===== src/rtl/fetch_stage.sv =====
// Instruction fetch with a req/ack memory port, a one-entry skid buffer for decode stalls, and the IF/ID register.
// IF/ID loads on the edge after ack (1 instr/cycle at zero wait); stall holds IF/ID and drops req while the skid entry is full.
module fetch_stage #(
  parameter int                  PC_WIDTH    = 8,
  parameter int                  INSTR_WIDTH = 16,
  parameter logic [PC_WIDTH-1:0] RESET_PC    = '0
) (
  input  logic                   clk,
  input  logic                   rst,
  input  logic                   stall,
  input  logic                   branch_taken,
  input  logic [PC_WIDTH-1:0]    branch_target,
  output logic                   imem_req,
  output logic [PC_WIDTH-1:0]    imem_addr,
  input  logic                   imem_ack,
  input  logic [INSTR_WIDTH-1:0] imem_rdata,
  output logic                   if_id_valid,
  output logic [INSTR_WIDTH-1:0] if_id_instr,
  output logic [PC_WIDTH-1:0]    if_id_pc_plus1,
  output logic [3:0]             opcode
);

  typedef enum logic [1:0] {
    ST_IDLE,
    ST_FETCH,
    ST_DISCARD
  } state_t;

  typedef struct packed {
    logic [INSTR_WIDTH-1:0] instr;
    logic [PC_WIDTH-1:0]    pc_plus1;
  } ifid_t;

  state_t              state_q, state_d;
  logic [PC_WIDTH-1:0] pc_q, pc_d;
  logic [PC_WIDTH-1:0] redirect_pc_q, redirect_pc_d;
  logic                buf_vld_q, buf_vld_d;
  ifid_t               buf_q, buf_d;
  logic                ifid_vld_q, ifid_vld_d;
  ifid_t               ifid_q, ifid_d;

  logic [PC_WIDTH-1:0] pc_plus1;
  ifid_t               fetched;
  logic                ack;

  always_ff @(posedge clk or posedge rst) begin
    if (rst) begin
      state_q       <= ST_IDLE;
      pc_q          <= RESET_PC;
      redirect_pc_q <= RESET_PC;
      buf_vld_q     <= 1'b0;
      buf_q         <= '0;
      ifid_vld_q    <= 1'b0;
      ifid_q        <= '0;
    end else begin
      state_q       <= state_d;
      pc_q          <= pc_d;
      redirect_pc_q <= redirect_pc_d;
      buf_vld_q     <= buf_vld_d;
      buf_q         <= buf_d;
      ifid_vld_q    <= ifid_vld_d;
      ifid_q        <= ifid_d;
    end
  end

  always_comb begin
    state_d       = state_q;
    pc_d          = pc_q;
    redirect_pc_d = redirect_pc_q;
    buf_vld_d     = buf_vld_q;
    buf_d         = buf_q;
    ifid_vld_d    = ifid_vld_q;
    ifid_d        = ifid_q;
    imem_req      = 1'b0;
    ack           = 1'b0;
    pc_plus1      = pc_q + PC_WIDTH'(1);
    fetched       = '{instr: imem_rdata, pc_plus1: pc_plus1};

    case (state_q)
      ST_IDLE: state_d = ST_FETCH;

      ST_FETCH: begin
        // A full skid entry drains in the same cycle stall drops, so req may reassert then.
        imem_req = !buf_vld_q || !stall;
        ack      = imem_req && imem_ack;
        if (branch_taken) begin
          ifid_vld_d = 1'b0;
          buf_vld_d  = 1'b0;
          if (imem_req && !imem_ack) begin
            redirect_pc_d = branch_target;
            state_d       = ST_DISCARD;
          end else begin
            pc_d = branch_target;
          end
        end else if (stall) begin
          if (ack) begin
            buf_vld_d = 1'b1;
            buf_d     = fetched;
            pc_d      = pc_plus1;
          end
        end else if (buf_vld_q) begin
          ifid_vld_d = 1'b1;
          ifid_d     = buf_q;
          buf_vld_d  = ack;
          if (ack) begin
            buf_d = fetched;
            pc_d  = pc_plus1;
          end
        end else if (ack) begin
          ifid_vld_d = 1'b1;
          ifid_d     = fetched;
          pc_d       = pc_plus1;
        end else begin
          ifid_vld_d = 1'b0;
        end
      end

      ST_DISCARD: begin
        // The old request must complete before the redirect address can be issued.
        imem_req   = 1'b1;
        ifid_vld_d = 1'b0;
        buf_vld_d  = 1'b0;
        if (branch_taken) redirect_pc_d = branch_target;
        if (imem_ack) begin
          pc_d    = branch_taken ? branch_target : redirect_pc_q;
          state_d = ST_FETCH;
        end
      end

      default: state_d = ST_IDLE;
    endcase
  end

  assign imem_addr      = pc_q;
  assign if_id_valid    = ifid_vld_q;
  assign if_id_instr    = ifid_q.instr;
  assign if_id_pc_plus1 = ifid_q.pc_plus1;
  assign opcode         = ifid_vld_q ? ifid_q.instr[INSTR_WIDTH-1 -: 4] : 4'b0000;

endmodule


===== config.mk =====
export PLATFORM = asap7
export DESIGN_NAME = fetch_stage
export DESIGN_NICKNAME = d
export VERILOG_FILES = /design/src/rtl/fetch_stage.sv
export SDC_FILE = /design/constraint.sdc
export NUM_CORES = 1
export LEC_CHECK = 0
export BUFFER_PORTS_ARGS = -buffer_cell BUFx2_ASAP7_75t_R
export CAP_MARGIN = 0
export CELL_PAD_IN_SITES_DETAIL_PLACEMENT = 1
export CELL_PAD_IN_SITES_GLOBAL_PLACEMENT = 1
export CORE_ASPECT_RATIO = 1.2
export CORE_MARGIN = 1
export CORE_UTILIZATION = 46
export CORNER = BC
export DETAILED_ROUTE_END_ITERATION = 10
export PLACE_DENSITY_LB_ADDON = 0.1
export SETUP_SLACK_MARGIN = 2.0
export SYNTH_ARGS = -nofsm -noshare
export SYNTH_HDL_FRONTEND = slang
export SYNTH_SLANG_ARGS = --single-unit

===== constraint.sdc =====
# times in ps, capacitances in fF
create_clock -name clk -period 240 [get_ports clk]
set_clock_uncertainty 5 [all_clocks]
set_input_delay 24 -clock clk [delete_from_list [all_inputs] [get_ports clk]]
set_output_delay 24 -clock clk [all_outputs]
set_load 2 [all_outputs]

# ---- Yosys cells after proc, flatten, opt, wreduce, memory -nomap -nowiden
# Index checks and enable logic that the tools add are counted.
dict set report word_totals {
  register_bits 68
  out_inout_bits 38
  word_cells 68
}
dict set report op_classes {
  addsub 1
  n_eq_ne 9
  n_mux 30
  bitwise 2
  n_reduce_logical 17
}
# operator n
set ops {}
lappend ops {{two-way mux 24 bit} 5}
lappend ops {{two-way mux 8 bit} 7}
lappend ops {{case mux 8 bit (2 select lines)} 2}
lappend ops {{!= test 3 bit, second input constant} 3}
lappend ops {{AND reduction 3 bit} 3}
lappend ops {{adder 8 x 1 -> 8 bit, second input constant} 1}
lappend ops {{two-way mux 1 bit} 8}
lappend ops {{AND reduction 4 bit} 2}
lappend ops {{two-way mux 2 bit} 3}
lappend ops {{!= test 2 bit, second input constant} 3}
lappend ops {{case mux 1 bit (2 select lines)} 3}
lappend ops {{case mux 2 bit (3 select lines)} 1}
lappend ops {{nonzero test 2 bit} 3}
lappend ops {{two-way mux 4 bit} 1}
lappend ops {{!= test 4 bit, second input constant} 1}
lappend ops {{AND reduction 2 bit} 2}
lappend ops {{logical NOT 1 bit} 3}
lappend ops {{equality test 2 x 1 -> 1 bit, second input constant} 1}
lappend ops {{equality test 2 bit, second input constant} 1}
lappend ops {{logical AND 1 bit} 2}
lappend ops {{logical NOT 2 bit} 1}
lappend ops {{NOT 1 bit} 2}
lappend ops {{logical OR 1 bit} 1}

# ---- Longest topological paths before layout
# Gate-level depths: netlist of the first run.
dict set report logic_depth {
  ltp_word 8
  mapped_depth 7
  ltp_nobuf 5
}

# ---- Worst setup path after synthesis of the first run
# No wires, ideal clock.
dict set report synth_path {
  path_type {register to register}
  from {register state_q[1]}
  to {register redirect_pc_q[0]}
  setup_ps 14.8
  arrival_ps 177.9
  required_time_ps 220.2
  setup_slack_ps 42.3
  stages_incl_launch_ff 7
  period_less_slack_ps 197.7
  path_cell_list {DFFASRHQNx1 > INVx1 > BUFx3 > AND2x2 > AO21x1 > NAND2x1 > AO21x1}
}
dict set report synth_between {
  elab_chain_len 3
}
# item line_no
set synth_rtl {}
lappend synth_rtl {{start, declared} 34} ;# state_t state_q, state_d;
lappend synth_rtl {{start signal, assigned} 56} ;# state_q <= state_d;
lappend synth_rtl {{equality test 2 x 1 -> 1 bit / equality test 2 bit (equally long branches)} 79} ;# case (state_q)
lappend synth_rtl {{!= test 2 bit (no line) / nonzero test 2 bit (equally long branches)} -}
lappend synth_rtl {{AND reduction 3 bit (no line)} -}
lappend synth_rtl {{end signal, assigned} 58} ;# redirect_pc_q <= redirect_pc_d;
lappend synth_rtl {{end, declared} 36} ;# logic [PC_WIDTH-1:0] redirect_pc_q, redirect_pc_d;
# Parallel ways exist; a longest one is shown, timed or not.
# A chain may end at the register's enable or synchronous reset.

# ---- Worst setup path after layout of the first run
dict set report layout_path {
  from {register buf_vld_q}
  to {register buf_q[8] (netlist name)}
}
dict set report layout_between {
  elab_chain_len 6
}
# item line_no
set layout_rtl {}
lappend layout_rtl {{start, declared} 37} ;# logic buf_vld_q, buf_vld_d;
lappend layout_rtl {{start signal, assigned} 59} ;# buf_vld_q <= buf_vld_d;
lappend layout_rtl {{logical NOT 1 bit} 84} ;# imem_req = !buf_vld_q || !stall;
lappend layout_rtl {{logical OR 1 bit} 84}
lappend layout_rtl {{logical AND 1 bit} 85} ;# ack = imem_req && imem_ack;
lappend layout_rtl {{two-way mux 24 bit (3 in series)} -}
lappend layout_rtl {{end signal, assigned} 60} ;# buf_q <= buf_d;
lappend layout_rtl {{end, declared} 38} ;# ifid_t buf_q, buf_d;
# Parallel ways exist; a longest one is shown, timed or not. The select of a mux whose other input is x is not followed.

==> summary.txt, run 1 <==
Run status
  • Outcome: completed

Yosys
  • Xor/xnor share of the synthesized area: 0.0184
  • Largest family of logic cells by synthesized area: compound AO/OA/AOI/OAI gates
  • Adder-Cell Fraction of Synth Area: 0
  • Synthesis Warnings: 1
  • Simple-gate share of the synthesized area: 0.171
  • Netlist cell types: 32
  • Compound-Gate Fraction of Synth Area: 0.242
  • #FFs+latches synth: 68
  • Mean Syn Cell Area: 0.143 um^2
  • Synth Instances: 372
  • Register area share after synthesis: 0.486
  • Mapped cell area: 53.1 um^2

Setup path
  • Buf/Inv on CP: 2
  • Critical Path Slowest Stage Cell: DFFASRHQNx1
  • Worst EP required: 267 ps
  • Crit-path cells: BUFx3 > XOR2x2 > OR5x1 > BUFx6f > NAND2x1 > OA21x2
  • Critical-path maximum fanout: 48
  • Crit start category: flip-flop
  • CP top delay family: simple AND/OR/NAND/NOR gates
  • Worst stage delay on the critical path: 46 ps
  • Arrival @ worst endpoint: 246 ps
  • CP Capture Type: flip-flop
  • CP Class: flip-flop to flip-flop

Job
  • Max Cap Violations: 0

Timing
  • Final WS setup: 21.0 ps
  • Worst-Margin Slew: 103 ps
  • Final hold viol count: 0
  • Final setup fails: 0
  • Period minus WS final: 219 ps
  • Final period utilization: 0.912
  • Max Clk Rate: 4.57 GHz
  • Unrepaired setup endpoints after global routing: no
  • Slew margin rel.: 0.678
  • Post-route setup TNS: 0 ps
  • Max Slew Vio Count: 0
  • WHS: 0.762 ps

CTS
  • TritonCTS buffer count: 9
  • CTS tree: built
  • Skew-Pair Late Insertion Delay: 46 ps
  • Root Buffer Master: BUFx4
  • Clk sink count: 68
  • Max clock buf depth: 2
  • H-tree Lvls: 3
  • Clk slew on worst S/H paths: 17 ps

Drt
  • Via Count: 3979
  • Routed WL per cell: 1.81 um
  • Overall routed net length: 1.15 mm
  • Vias/cell: 6.27
  • Initial DRC count: 95
  • DRT Pass-1 Iters: 3
  • ANT nets after route: 0
  • DR DRC count: 0

Floorplan
  • Core ar.: 113 um^2
  • Die width: 11.8 um
  • I/O pins: 67
  • Chip Height: 13.8 um
  • Row count: 43
  • Die area: 162 um^2
  • Initial Util: 0.468

Layout
  • Area grow syn2layout: 26.9%
  • Post-layout net count: 573
  • Ratio of cells with drive above 1 in the final layout: 0.393
  • # diodes: 0
  • Area of the multi-input gates: 22.9 um^2
  • Final Non-Filler Cells: 635
  • FF+latch area: 25.8 um^2
  • Fill count: 886

Placed design
  • Gpl congestion: 0.518
  • Pre-CTS setup slack: 28.5 ps
  • Post-Place Cells: 575
  • Placed wire-length estimate: 793 um
  • PortBufs: 66

Power
  • Peak VDD IR: 0.0115 V
  • PD cells: 32300 nW/um^2
  • Leakage power total: 33.2 nW

Global routing
  • Global route total overflow: 0
  • First-pass GRT wire length: 1.87 mm
  • Vias in the first global route: 3950
  • Largest net degree at the start of global routing: 49
  • GRT Resource Usage Total: 0.0880

Worst hold path
  • Worst hold path type: input pin to flip-flop
-- where the power goes --
group	total [mW]	switching (mW)	internal [mW]
clock network	0.328	0.143	0.185
logic	0.967	0.478	0.489
registers	0.880	0.153	0.727
-- cells in the mapped netlist --
| cell | instances | share of area |
|---|---|---|
| XNOR2x1 | 1 | 0.0033 |
| AO22x1 | 3 | 0.0074 |
| AO21x1 | 31 | 0.051 |
| INVx1 | 49 | 0.040 |
| NAND2x1 | 58 | 0.096 |
| AOI22x1 | 3 | 0.0082 |
| XOR2x2 | 1 | 0.0030 |
| BUFx2 | 19 | 0.026 |
| OA21x2 | 36 | 0.069 |
| AND4x1 | 2 | 0.0038 |
| OR4x1 | 2 | 0.0038 |
| NOR2x1 | 5 | 0.0082 |
| TIEHIx1 | 1 | 0.00082 |
| OA222x2 | 2 | 0.0066 |
| AO22x2 | 1 | 0.0027 |
| DFFASRHQNx1 | 68 | 0.49 |
| AO32x1 | 2 | 0.0044 |
| OA211x2 | 23 | 0.051 |
| OR2x2 | 3 | 0.0049 |
| XNOR2x2 | 4 | 0.012 |
| OA22x2 | 2 | 0.0055 |
| AOI21x1 | 10 | 0.022 |
| BUFx4f | 1 | 0.0022 |
| AND3x1 | 14 | 0.023 |
| BUFx6f | 1 | 0.0027 |
| OR5x1 | 2 | 0.0044 |
| BUFx3 | 6 | 0.0099 |
| OAI21x1 | 4 | 0.0088 |
| AO221x1 | 2 | 0.0055 |
| OR3x1 | 10 | 0.016 |
| AND2x2 | 5 | 0.0082 |
| NOR2x2 | 1 | 0.0027 |
-- worst register-to-register path, stage by stage, from the launching register on --
cell	delay, ps
DFFASRHQNx1	46
BUFx3	22
XOR2x2	20
OR5x1	35
BUFx6f	26
NAND2x1	33
OA21x2	18
-- layout by cell type, fill, tap and decap left out, drive strengths merged --
cell type  instances
OA211             23
OA21              36
NOR2               6
AO21              31
OR3               10
AOI21             10
AND3              14
DFFASRHQN         68
OR4                2
OA22               2
INV               49
OR5                2
OAI21              4
AO22               4
OR2                3
TIEHI             68
AOI22              3
AO32               2
XNOR2              5
AO221              2
NAND2             58
AND2               5
XOR2               1
AND4               2
BUF              137
OA222              2
-- stage by stage --
stage,util,power [mW],instance area [um^2]
final,0.593,2.18,67.3
after floorplan,-,1.64,56.0
after global routing,0.593,2.25,67.3
after detailed placement,0.548,1.84,62.2
after CTS,0.591,2.18,67.1
after global placement,0.548,1.82,62.2
-- layer usage --
layer	GRT usage	share of wire	up-vias	wire [um]
M7	0	0	-	0
M6	0	0	0	0
M5	0.0323	0.035	0	40
M4	0.0225	0.071	48	81
M3	0.187	0.54	171	616
M2	0.187	0.36	2241	409
M1	-	-	1519	-
-- worst paths after layout --
check,from,end,slack [ps],cells past startpoint
worst max-delay path,buf_vld_q,buf_q[8],21,6
worst min-delay path,branch_target[5],redirect_pc_q[5],0.8,4
worst max register to register,buf_vld_q,buf_q[8],21,6
worst min register to register,if_id_pc_plus1[7],if_id_pc_plus1[7],34,1
max in group asynchronous,rst,redirect_pc_q[1],159,4
min in group asynchronous,rst,buf_q[11],7,3
-- layout make-up --
| cell class | count | area share |
|---|---|---|
| tie | 68 | 0.0442 |
| sequential | 68 | 0.383 |
| tap | 86 | 0.0373 |
| multi-input combinational | 227 | 0.340 |
| clock buffer | 16 | 0.0275 |
| inverter | 49 | 0.0321 |
| timing repair buffer | 121 | 0.136 |
-- flip-flops by register name, summed over array words and instances, names as in the netlist --
| signal | cells |
|---|---|
| buf_vld_q | 1 |
| state_q | 2 |
| if_id_valid | 1 |
| redirect_pc_q | 8 |
| if_id_pc_plus1 | 8 |
| if_id_instr | 16 |
| buf_q | 24 |
| imem_addr | 8 |
-- cell families after synthesis --
logic type / after synthesis
and+or+nand+nor: 102
buffers and inverters: 76
xor gates and xnor gates: 6
other: 1
DFF: 68
AOI/OAI and AO/OA: 119
-- what timing repair did --
| action | 4_1_cts | 5_1_grt |
|---|---|---|
| gates resized for setup | 1 | 0 |
| endpoints found under the hold margin | 55 | 3 |
| hold buffers | 40 | 3 |
| setup buffers | 1 | 0 |
| setup endpoints to repair | 1 | 0 |
(Power assumes the default switching activity.)
==> run 2, diff against run 1 <==
==> constraint.sdc (replaced) <==
# times in ps, capacitances in fF
create_clock -name clk -period 240 [get_ports clk]
set_clock_uncertainty 5 [all_clocks]
set_input_delay 24 -clock clk [delete_from_list [all_inputs] [get_ports clk]]
set_output_delay 24 -clock clk [all_outputs]
set_load 1 [all_outputs]
==> run 2 against run 1 <==
Net effect:
- utilization unchanged
- largest cell class unchanged
- critical path type is now flip-flop to primary output
- setup slack better by 1.1 ps
- global-route usage down 0.075 points
- largest power group unchanged
- power down 3.4%
- first-iteration DRC count up 1.1%
- combinational power down 4.1%
==> summary.txt, run 2 (same netlist as run 1, synthesis figures left out) <==
Floorplan
  • Row count: 43
  • Die width: 11.8 um
  • Die area: 162 um^2
  • Initial Util: 0.468
  • I/O pins: 67
  • Core ar.: 113 um^2
  • Chip Height: 13.8 um

Layout
  • Fill count: 883
  • Ratio of cells with drive above 1 in the final layout: 0.396
  • Register with the most flip-flops: buf_q
  • Area grow syn2layout: 26.9%
  • # diodes: 0
  • Area of the multi-input gates: 22.9 um^2
  • FF+latch area: 25.8 um^2
  • Finished Cell Area: 67.3 um^2
  • Post-layout net count: 575
  • Commonest cells after routing, fill and taps aside: BUFx2, DFFASRHQNx1, TIEHIx1, NAND2x1, INVx1
  • Layout Utilization: 0.593
  • Commonest non-fill, non-tap cell in the layout: BUFx2
  • Max FFs per register: 24

Timing
  • Final setup fails: 0
  • Max Slew Vio Count: 0
  • Final period utilization: 0.908
  • Period minus WS final: 218 ps
  • Max Clk Rate: 4.59 GHz
  • Post-route setup TNS: 0 ps
  • Unrepaired setup endpoints after global routing: no
  • Slew margin rel.: 0.689
  • Final hold viol count: 0
  • WHS: 4.97 ps
  • Worst-Margin Slew: 99.5 ps

Job
  • Max Cap Violations: 0

Run status
  • Outcome: completed

Setup path
  • Critical Path Slowest Stage Cell: DFFASRHQNx1
  • Buf/Inv on CP: 2
  • Worst EP required: 211 ps
  • Crit-path cells: INVx1 > AND2x2 > AO21x1 > BUFx2
  • Worst stage delay on the critical path: 71 ps
  • CP top delay family: flip-flops
  • Arrival @ worst endpoint: 189 ps
  • CP Capture Type: primary output
  • CP Class: flip-flop to primary output
  • Critical-path maximum fanout: 13
  • Crit start category: flip-flop

CTS
  • Root Buffer Master: BUFx4
  • H-tree Lvls: 3
  • Clk sink count: 68
  • CTS tree: built
  • Skew-Pair Late Insertion Delay: 47 ps
  • Max clock buf depth: 2
  • Clk slew on worst S/H paths: 16 ps
  • TritonCTS buffer count: 9

Power
  • P_int: 1.37 mW
  • Part of the power in registers: 0.419
  • Switch share: 0.350
  • Clock share of power: 0.140
  • Leakage power total: 33.3 nW
  • Switch Pwr: 0.734 mW
  • PD cells: 31200 nW/um^2
  • Peak VDD IR: 0.0113 V
  • Total power: 2.10 mW
  • Combinational Power Share: 0.441

Drt
  • DR DRC count: 0
  • M2 wire length: 426 um
  • M4 Routed Length: 73 um
  • Overall routed net length: 1.13 mm
  • DRT Pass-1 Iters: 3
  • Routed WL per cell: 1.77 um
  • Vias/cell: 6.19
  • Initial DRC count: 96
  • ANT nets after route: 0
  • M3 WL: 591 um
  • DR top layer: M5
  • Via Count: 3942

Placed design
  • PortBufs: 66
  • Gpl congestion: 0.516
  • Placed wire-length estimate: 796 um
  • Placed Area: 62.4 um^2

Global routing
  • First-pass GRT wire length: 1.85 mm
  • Vias in the first global route: 3933
  • GRT Resource Usage Total: 0.0873
  • Global route total overflow: 0
  • Largest net degree at the start of global routing: 49

Worst hold path
  • Worst hold path type: input pin to asynchronous set/reset pin
## run 2: final cells by class
class                      instances  area share
clock inverter                     1     0.00108
tap                               86      0.0373
sequential                        68       0.383
tie                               68      0.0442
timing repair buffer             123       0.139
multi-input combinational        227       0.340
inverter                          49      0.0321
clock buffer                      15      0.0232
## run 2: stage by stage
stage | instances | setup slack, ps
final | 637 | 22.1
after global routing | 637 | 11.8
after CTS | 635 | 18.8
after detailed placement | 576 | 28.4
after global placement | 576 | 32.2
after floorplan | 439 | 42.3
## run 2: worst paths after layout
path                              startpoint                end  slack [ps]  cells past startpoint
max                               state_q[0]           imem_req          22                      4
min                                      rst          buf_q[14]           5                      3
max reg2reg                        buf_vld_q          buf_q[11]          24                      6
min reg2reg                if_id_pc_plus1[6]  if_id_pc_plus1[6]          34                      1
max in group asynchronous                rst          buf_vld_q         156                      4
min in group clk            branch_target[1]   redirect_pc_q[1]           6                      4
## run 2: timing repair
item                                    4_1_cts  5_1_grt
hold buffers                                 42        2
setup buffers                                 1        0
gates resized for setup                       1        0
endpoints found under the hold margin        56        3
endpoints found under the setup margin        1        0
## run 2: power by group through the flow
stage                     sequential, mW  clock, mW  combinational (mW)
final                              0.880      0.294               0.927
after CTS                          0.881      0.297               0.932
after detailed placement           0.896          0               0.906
after global routing               0.892      0.311               0.977
after global placement             0.890          0               0.893
after floorplan                    0.867          0               0.730
## run 2: per-layer routing
layer / vias up / GRT usage
M7: - / 0
M6: 0 / 0
M5: 0 / 0.0264
M4: 43 / 0.0285
M3: 157 / 0.185
M2: 2218 / 0.186
M1: 1524 / -
## run 2: worst register-to-register path, delay by kind of cell, from the launching register on
family | cells | stage delay (ps)
and+or+nand+nor | 2 | 65
xor gates and xnor gates | 1 | 21
AOI/OAI and AO/OA | 1 | 18
DFF | 1 | 46
buffers and inverters | 2 | 49
==> run 3, diff against run 2 <==
--- a/config.mk
+++ b/config.mk
@@ -13,9 +13,11 @@
 export CORE_MARGIN = 1
 export CORE_UTILIZATION = 46
 export CORNER = BC
+export CTS_BUF_LIST = BUFx4_ASAP7_75t_R BUFx8_ASAP7_75t_R BUFx16f_ASAP7_75t_R
 export DETAILED_ROUTE_END_ITERATION = 10
 export PLACE_DENSITY_LB_ADDON = 0.1
 export SETUP_SLACK_MARGIN = 2.0
+export SKIP_LAST_GASP = 1
 export SYNTH_ARGS = -nofsm -noshare
 export SYNTH_HDL_FRONTEND = slang
 export SYNTH_SLANG_ARGS = --single-unit
==> run 3 against run 2 <==
Net effect:
- maximum frequency fell by 0.58%
- final area barely moved
- sequential share of layout area barely moved
- critical path type is now flip-flop to flip-flop
- wire length did not move
- sequential cell count did not move
==> summary.txt, run 3 (same netlist as run 1, synthesis figures left out) <==
Layout
  • Max FFs per register: 24
  • Area of the multi-input gates: 22.9 um^2
  • Area grow syn2layout: 27.0%
  • Commonest cells after routing, fill and taps aside: BUFx2, DFFASRHQNx1, TIEHIx1, NAND2x1, INVx1
  • Commonest non-fill, non-tap cell in the layout: BUFx2
  • Post-layout net count: 574
  • Register with the most flip-flops: buf_q
  • Fill count: 878
  • FF+latch area: 25.8 um^2
  • Final Non-Filler Cells: 636
  • Ratio of cells with drive above 1 in the final layout: 0.395
  • # diodes: 0

Global routing
  • Vias in the first global route: 3948
  • Grt M2 use: 0.185
  • GRT Resource Usage Total: 0.0868
  • First-pass GRT wire length: 1.85 mm
  • M4 usage: 0.0288
  • Global route total overflow: 0
  • Largest net degree at the start of global routing: 49
  • Busiest metal layer after global routing: M2
  • M3 GRT Util: 0.183

Run status
  • Outcome: completed

Power
  • Clock share of power: 0.147
  • Part of the power in registers: 0.415
  • Leakage power total: 33.4 nW
  • Peak VDD IR: 0.0121 V
  • P_int: 1.38 mW
  • PD cells: 31400 nW/um^2
  • Combinational Power Share: 0.437
  • Switch share: 0.347
  • Switch Pwr: 0.735 mW

Timing
  • Slew margin rel.: 0.695
  • Final WS setup: 20.9 ps
  • Max Slew Vio Count: 0
  • Post-route setup TNS: 0 ps
  • Period minus WS final: 219 ps
  • Unrepaired setup endpoints after global routing: no
  • Final hold viol count: 0
  • Worst-Margin Slew: 97.7 ps
  • Final setup fails: 0
  • Max Clk Rate: 4.56 GHz
  • Final period utilization: 0.913

Placed design
  • Gpl congestion: 0.516
  • Pre-CTS setup slack: 28.4 ps
  • PortBufs: 66
  • Post-Place Cells: 576
  • Placed wire-length estimate: 796 um

Drt
  • DR DRC count: 0
  • Via Count: 3979
  • ANT nets after route: 0
  • Vias/cell: 6.26
  • DRT Pass-1 Iters: 3
  • Initial DRC count: 86
  • Routed WL per cell: 1.77 um
  • Overall routed net length: 1.13 mm

Floorplan
  • I/O pins: 67
  • Chip Height: 13.8 um
  • Die width: 11.8 um
  • Initial Util: 0.468
  • Core ar.: 113 um^2
  • Row count: 43
  • Die area: 162 um^2

Setup path
  • Worst setup path start: buf_vld_q
  • Worst reg2reg setup slack: 21 ps
  • Crit start category: flip-flop
  • CP Capture Point: buf_q[11]
  • R2R Path Start: buf_vld_q
  • Worst EP required: 267 ps
  • RR Endpoint: buf_q[11]
  • CP Class: flip-flop to flip-flop
  • Arrival @ worst endpoint: 247 ps
  • CP Capture Type: flip-flop
  • R2R cell count: 6
  • Critical-path maximum fanout: 48

CTS
  • TritonCTS buffer count: 9
  • Root Buffer Master: BUFx4
  • Clk slew on worst S/H paths: 16 ps
  • CTS tree: built
  • Skew-Pair Late Insertion Delay: 47 ps
  • H-tree Lvls: 3
  • Clk sink count: 68
  • Max clock buf depth: 2

Job
  • Max Cap Violations: 0

Worst hold path
  • Worst hold path type: input pin to flip-flop
run 3: changes by cell type in the layout (fill, tap and decap cells not counted):
cell,previous run,this run
BUFx2,114,109
BUFx4,10,14
run 3: worst max-delay path, cell delays in order, from the launching register on:
cell,delay (ps)
DFFASRHQNx1,46
BUFx3,21
XOR2x2,20
OR5x1,35
BUFx6f,27
NAND2x1,18
OA21x2,18
run 3: how the worst min path moves through the flow:
stage / startpoint / to / slack [ps] / cells after the start
floorplan: imem_ack / state_q[0] / 21 / 2
global route: branch_target[5] / redirect_pc_q[5] / 0.4 / 4
detailed placement: if_id_pc_plus1[6] / if_id_pc_plus1[6] / 34 / 1
finish: branch_target[5] / redirect_pc_q[5] / 0.9 / 4
global placement: if_id_pc_plus1[6] / if_id_pc_plus1[6] / 33 / 1
CTS: imem_rdata[13] / buf_q[21] / 0.02 / 3
run 3: layout make-up:
cell class / count / share of cell area
repair buffers: 122 / 0.138
multi-input cells: 227 / 0.340
well taps: 86 / 0.0372
clock buffers: 15 / 0.0249
inverters: 49 / 0.0320
flip-flops and latches: 68 / 0.383
clock inverters: 1 / 0.00108
tie cells: 68 / 0.0442
run 3: routing by layer:
layer	share of wire	up-vias	routed length, um
M1	-	1522	-
M7	0	-	0
M5	0.034	0	38
M6	0	0	0
M4	0.065	43	73
M2	0.38	2256	431
M3	0.52	158	583
run 3: power groups by stage:
stage                     registers [mW]  logic [mW]  clock network, mW
after CTS                          0.881       0.931              0.315
after floorplan                    0.867       0.730                  0
after detailed placement           0.896       0.906                  0
final                              0.880       0.926              0.312
after global placement             0.890       0.893                  0
after global routing               0.892       0.976              0.328
run 3: what timing repair did:
item	CTS	global route
gates resized for setup	1	0
setup buffers	1	0
endpoints found under the hold margin	55	3
endpoints found under the setup margin	1	0
hold buffers	41	2
run 3: metrics by stage:
stage,util,instance area (um^2),hold WS (ps),power [mW]
after detailed placement,0.550,62.4,33.6,1.80
after global placement,0.550,62.4,33.0,1.78
final,0.594,67.4,0.889,2.12
after global routing,0.594,67.4,0.409,2.20
after floorplan,-,56.0,20.5,1.60
after CTS,0.592,67.2,0.0183,2.13
